===== config.mk =====
export PLATFORM = asap7
export DESIGN_NAME = pc_sequencer
export DESIGN_NICKNAME = d
export VERILOG_FILES = /design/src/rtl/pc_sequencer.sv
export SDC_FILE = /design/constraint.sdc
export NUM_CORES = 1
export LEC_CHECK = 0
export BUFFER_PORTS_ARGS = -buffer_cell BUFx2_ASAP7_75t_R
export CORE_MARGIN = 1.2
export CORE_UTILIZATION = 37
export CORNER = TC
export DETAILED_ROUTE_END_ITERATION = 8
export PLACE_DENSITY = 0.66
export SLEW_MARGIN = 25
export SYNTH_ARGS = -nofsm -noshare
export SYNTH_HDL_FRONTEND = slang
export SYNTH_SLANG_ARGS = --single-unit

===== constraint.sdc =====
# times in ps, capacitances in fF
create_clock -name PCS_clk -period 1290 [get_ports PCS_clk]
set_input_delay 129 -clock PCS_clk [delete_from_list [all_inputs] [get_ports PCS_clk]]
set_output_delay 129 -clock PCS_clk [all_outputs]
set_load 5 [all_outputs]

===== src/rtl/pc_sequencer.sv =====
// pc_sequencer
// Program-counter sequencer and run controller. A free-running clock plus a
// one-cycle commit enable replaces the old gated clock. Provides run and
// single-step modes, edge-triggered PC load, exception capture (EPC + cause)
// with halt/resume, and a retired-instruction counter.
module pc_sequencer #(
    parameter int                  PC_WIDTH  = 8,
    parameter logic [PC_WIDTH-1:0] RESET_PC  = '0,
    parameter int                  CNT_WIDTH = 16
) (
    input  logic                 PCS_clk,
    input  logic                 PCS_rst,
    input  logic                 PCS_mode,
    input  logic                 PCS_step,
    input  logic                 PCS_load,
    input  logic [PC_WIDTH-1:0]  PCS_load_val,
    input  logic                 PCS_branch,
    input  logic                 PCS_zero,
    input  logic [PC_WIDTH-1:0]  PCS_branch_off,
    input  logic                 PCS_jump,
    input  logic [PC_WIDTH-1:0]  PCS_jump_off,
    input  logic                 PCS_exc_en,
    input  logic                 PCS_exc_ovf,
    input  logic                 PCS_exc_addr,
    input  logic                 PCS_exc_div0,
    input  logic                 PCS_resume,
    output logic [PC_WIDTH-1:0]  PCS_pc,
    output logic                 PCS_commit,
    output logic [PC_WIDTH-1:0]  PCS_epc,
    output logic [2:0]           PCS_cause,
    output logic                 PCS_halted,
    output logic [1:0]           PCS_state,
    output logic [CNT_WIDTH-1:0] PCS_retired
);

    typedef enum logic [1:0] {
        ST_RUN  = 2'd0,
        ST_WAIT = 2'd1,
        ST_HALT = 2'd2
    } state_t;

    localparam logic [PC_WIDTH-1:0]  PC_ONE  = {{(PC_WIDTH-1){1'b0}}, 1'b1};
    localparam logic [CNT_WIDTH-1:0] CNT_ONE = {{(CNT_WIDTH-1){1'b0}}, 1'b1};

    // Request edge detection: bit 0 = step, bit 1 = load, bit 2 = resume
    logic [2:0] w_req_level;
    logic [2:0] r_req_prev;
    logic [2:0] w_req_rise;
    logic       w_step_e;
    logic       w_load_e;
    logic       w_resume_e;

    // FSM
    state_t r_state;
    state_t w_state_next;
    state_t w_resume_state;

    // Datapath registers
    logic [PC_WIDTH-1:0]  r_pc;
    logic [PC_WIDTH-1:0]  r_epc;
    logic [2:0]           r_cause;
    logic [CNT_WIDTH-1:0] r_retired;

    // Control / datapath wires
    logic                w_exc;
    logic                w_advance;
    logic                w_commit;
    logic                w_halted;
    logic [PC_WIDTH-1:0] w_pc_seq;
    logic [PC_WIDTH-1:0] w_pc_target;

    assign w_req_level = {PCS_resume, PCS_load, PCS_step};

    // Previous-level registers preset to 1 so a level held through reset
    // never looks like a fresh rising edge once reset releases.
    always_ff @(posedge PCS_clk) begin
        if (PCS_rst) begin
            r_req_prev <= 3'b111;
        end else begin
            r_req_prev <= w_req_level;
        end
    end

    assign w_req_rise = w_req_level & ~r_req_prev;
    assign w_step_e   = w_req_rise[0];
    assign w_load_e   = w_req_rise[1];
    assign w_resume_e = w_req_rise[2];

    // Exception only counts when the current instruction is allowed to raise one
    assign w_exc = PCS_exc_en & (PCS_exc_ovf | PCS_exc_addr | PCS_exc_div0);

    // An instruction executes this cycle when running freely or when a step
    // edge arrives in WAIT; reset and a PC load both pre-empt it.
    assign w_advance = ~PCS_rst & ~w_load_e &
                       (((r_state == ST_RUN) & ~PCS_mode) |
                        ((r_state == ST_WAIT) & w_step_e));

    // Sequential next PC; jump takes priority over a taken branch.
    // All arithmetic wraps naturally at PC_WIDTH bits.
    assign w_pc_seq = r_pc + PC_ONE;
    always_comb begin
        w_pc_target = w_pc_seq;
        if (PCS_jump) begin
            w_pc_target = w_pc_seq + PCS_jump_off;
        end else if (PCS_branch & PCS_zero) begin
            w_pc_target = w_pc_seq + PCS_branch_off;
        end
    end

    // FSM state register
    always_ff @(posedge PCS_clk) begin
        if (PCS_rst) begin
            r_state <= ST_RUN;
        end else begin
            r_state <= w_state_next;
        end
    end

    // Where the sequencer lands after a load or resume: follows the mode input
    assign w_resume_state = PCS_mode ? ST_WAIT : ST_RUN;

    // FSM next-state logic; priority is load edge, then HALT handling, then
    // exception capture, otherwise track the mode input.
    always_comb begin
        w_state_next = r_state;
        if (PCS_rst) begin
            w_state_next = ST_RUN;
        end else if (w_load_e) begin
            w_state_next = w_resume_state;
        end else begin
            case (r_state)
                ST_HALT: begin
                    if (w_resume_e) begin
                        w_state_next = w_resume_state;
                    end
                end
                ST_RUN, ST_WAIT: begin
                    if (w_advance & w_exc) begin
                        w_state_next = ST_HALT;
                    end else begin
                        w_state_next = w_resume_state;
                    end
                end
                default: begin
                    w_state_next = ST_RUN;
                end
            endcase
        end
    end

    // FSM outputs: commit is the zero-latency write enable for REG/DMEM
    always_comb begin
        w_commit = w_advance & ~w_exc;
        w_halted = (r_state == ST_HALT);
    end

    // PC, EPC and cause update with the same priority as the FSM
    always_ff @(posedge PCS_clk) begin
        if (PCS_rst) begin
            r_pc    <= RESET_PC;
            r_epc   <= '0;
            r_cause <= 3'b000;
        end else if (w_load_e) begin
            r_pc <= PCS_load_val;
        end else if (r_state == ST_HALT) begin
            // Resume skips the faulting instruction
            if (w_resume_e) begin
                r_pc <= r_epc + PC_ONE;
            end
        end else if (w_advance & w_exc) begin
            // PC holds on the faulting instruction; cause stays sticky afterwards
            r_epc   <= r_pc;
            r_cause <= {PCS_exc_div0, PCS_exc_addr, PCS_exc_ovf};
        end else if (w_commit) begin
            r_pc <= w_pc_target;
        end
    end

    // Retired-instruction counter, wraps at 2^CNT_WIDTH
    always_ff @(posedge PCS_clk) begin
        if (PCS_rst) begin
            r_retired <= '0;
        end else if (w_commit) begin
            r_retired <= r_retired + CNT_ONE;
        end
    end

    assign PCS_pc      = r_pc;
    assign PCS_commit  = w_commit;
    assign PCS_epc     = r_epc;
    assign PCS_cause   = r_cause;
    assign PCS_halted  = w_halted;
    assign PCS_state   = r_state;
    assign PCS_retired = r_retired;

endmodule


==> impl_metrics.ini <==
[pwr]
peakVddDrop_mv = 0.648
total_power_mw = 0.102
p_per_area_nw_per_um2 = 1900
leakagePower_nw = 48.3

[yosys]
postSynthAreaPerCell_um2 = 0.120
yosys.cell_count.top_type = INVx1
netlist_top_cells_count = INVx1, DFFHQNx1, AO21x1, OR3x1, XNOR2x2
netlist-cell-type-count = 40
synthTopCellsByArea = DFFHQNx1, XNOR2x2, OA211x2, AO21x1, OR3x1
postSynthCellCount = 384
synth_top_area_cell = DFFHQNx1
synth_seq_cells = 40
seq_area_frac_synth = 0.253
synth_nets = 425
synth_async_sr_flop_share = 0
syn-cell-area_um2 = 46.1
synth_ff_type = DFFHQNx1
synth_top_area_frac = 0.253
yosys_warnings = 1

[floorplan]
dieArea_um2 = 184
initial_core_util = 0.384
fp-row-count = 40
ioPinCount = 76
die_w_um = 13.6
coreArea_um2 = 120
die_h_um = 13.6

[drt]
drc = 0
routedWlPerCell_um = 2.05
drtIter0Drc = 75
antenna_left = 0
first_pass_iters = 4
via_count = 3717
wl_mm = 1.08
vias_per_cell = 7.01

[place]
numPortBuffers = 75
place_congestion = 0.585
post-place-ws_ps = 738
dp_cells = 520
hpwl_um = 846
placed_area_um2 = 52.5

[clock_network]
ctsHoldBuffers = 0
root_buffer = BUFx4
cts_tree = built
cts.sinks = 40
clk_pin_slew_ps = 24
cts_resized = 0
clk_latency_ps = 56
clk_path_buf_depth = 2
cts_buffers = 5
h-tree-depth = 2
cts_setup_buffers = 0

[timing]
hold_violations = 0
skew_ps = 3.10
grt_setup_unrepaired = false
fin_tns_setup_ps = 0
fin_crit_ps = 522
hold_ws_ps = 69.4
setup_slack_ps = 768
fmax_mhz = 1920
slew_violations = 0
setup_violations = 0
fin_crit_sh = 0.404
worst_pin_slew_ps = 106
timing.slew.headroom = 0.668

[status]
status = finished, final reports clean

[critical_path]
max_stage_delay_ps = 93
end_kind = flip-flop
crit_type = reg -> reg
critical_path.startpoint_type = flip-flop
slowest_stage = DFFHQNx1
worstPathCellList = NOR3x1 > NOR2x1 > INVx1 > FAx1 > AND3x1 > AOI211x1 > AO21x1 > AND5x1 > OR4x1 > NAND2x1 > AND5x1 > AO21x1
required_ps = 1336
crit_arrival_ps = 568
critPathMaxFanout = 11

[finish]
fillerInstances = 651
nets = 490
postLayoutCellArea_um2 = 53.7
drive_above_1_share = 0.440
num_antenna_cells = 0
finish.utilization = 0.447
layoutNonFillerInstCount = 530
area_delta_synth_final_pct = 16.4

[run]
max_cap_viol_count = 0

[hold_path]
hp-class = reg -> reg

[global_routing]
grt_max_degree = 37
grt_pass1_wl_mm = 1.71
grt_usage = 0.0714
overflow = 0
first_global_vias = 3552
==> area by class of cell <==
type	count	area, um2	share of cell area
multi-input cells	273	30.8	0.573
flip-flops and latches	40	11.7	0.217
repair buffers	77	5.76	0.107
well taps	80	2.33	0.0434
inverters	52	2.29	0.0426
clock buffers	7	0.787	0.0147
clock inverters	1	0.0729	0.00136
==> layout by cell type, fill, tap and decap left out, types with 5 or more instances in the layout <==
master / n
OAI21x1: 10
BUFx4: 5
OR2x2: 10
MAJx2: 5
AND3x1: 23
OR3x1: 27
NAND2x1: 18
AO21x1: 27
NOR2x1: 8
BUFx2: 76
OA21x2: 6
OR4x1: 8
DFFHQNx1: 40
OA211x2: 23
AO221x1: 6
AND2x2: 26
INVx1: 51
XNOR2x2: 27
AND4x1: 5
==> state kept, by name, indices dropped and copies added (netlist names) <==
register	cells
PCS_retired	16
PCS_epc	8
PCS_pc	8
PCS_cause	3
r_req_prev	3
PCS_state	2
==> critical path, delay by kind of cell, from the launching register on <==
family,cells,cell delay [ps]
simple gates,7,270
flops,1,93
compound gates,3,63
fa+ha+maj,1,61
buf+inv,1,23
==> report_power, final <==
group          internal, mW  switching, mW  leakage (nW)  total [mW]
clock                0.0113         0.0122          1.05      0.0236
combinational        0.0184         0.0191          38.4      0.0375
sequential           0.0388        0.00208          8.85      0.0409
total                0.0686         0.0334          48.3       0.102
==> cell families (layout without fill, tap and decap cells) <==
group,count (synthesis),count (layout),share of synthesized area
flip-flops,40,40,0.253
AO/OA/AOI/OAI,94,94,0.245
buffers and inverters,71,137,0.0799
adder cells (fa/ha/maj),9,9,0.0319
XOR/XNOR,32,32,0.112
AND/OR/NAND/NOR,138,138,0.278
==> worst paths after layout <==
| kind | startpoint | cells past startpoint | slack, ps | endpoint |
|---|---|---|---|---|
| max | PCS_pc[1] | 12 | 768 | PCS_pc[7] |
| max reg2reg | PCS_pc[1] | 12 | 768 | PCS_pc[7] |
| min reg2reg | PCS_retired[10] | 2 | 69 | PCS_retired[10] |
| min | PCS_retired[10] | 2 | 69 | PCS_retired[10] |
==> metal layers <==
metal | wire [um] | global-route usage
M4 | 90 | 0.0221
M6 | 0 | 0
M2 | 424 | 0.163
M3 | 508 | 0.138
M7 | 0 | 0
M5 | 61 | 0.0258
Note: power is estimated with default switching activity, not from simulation.
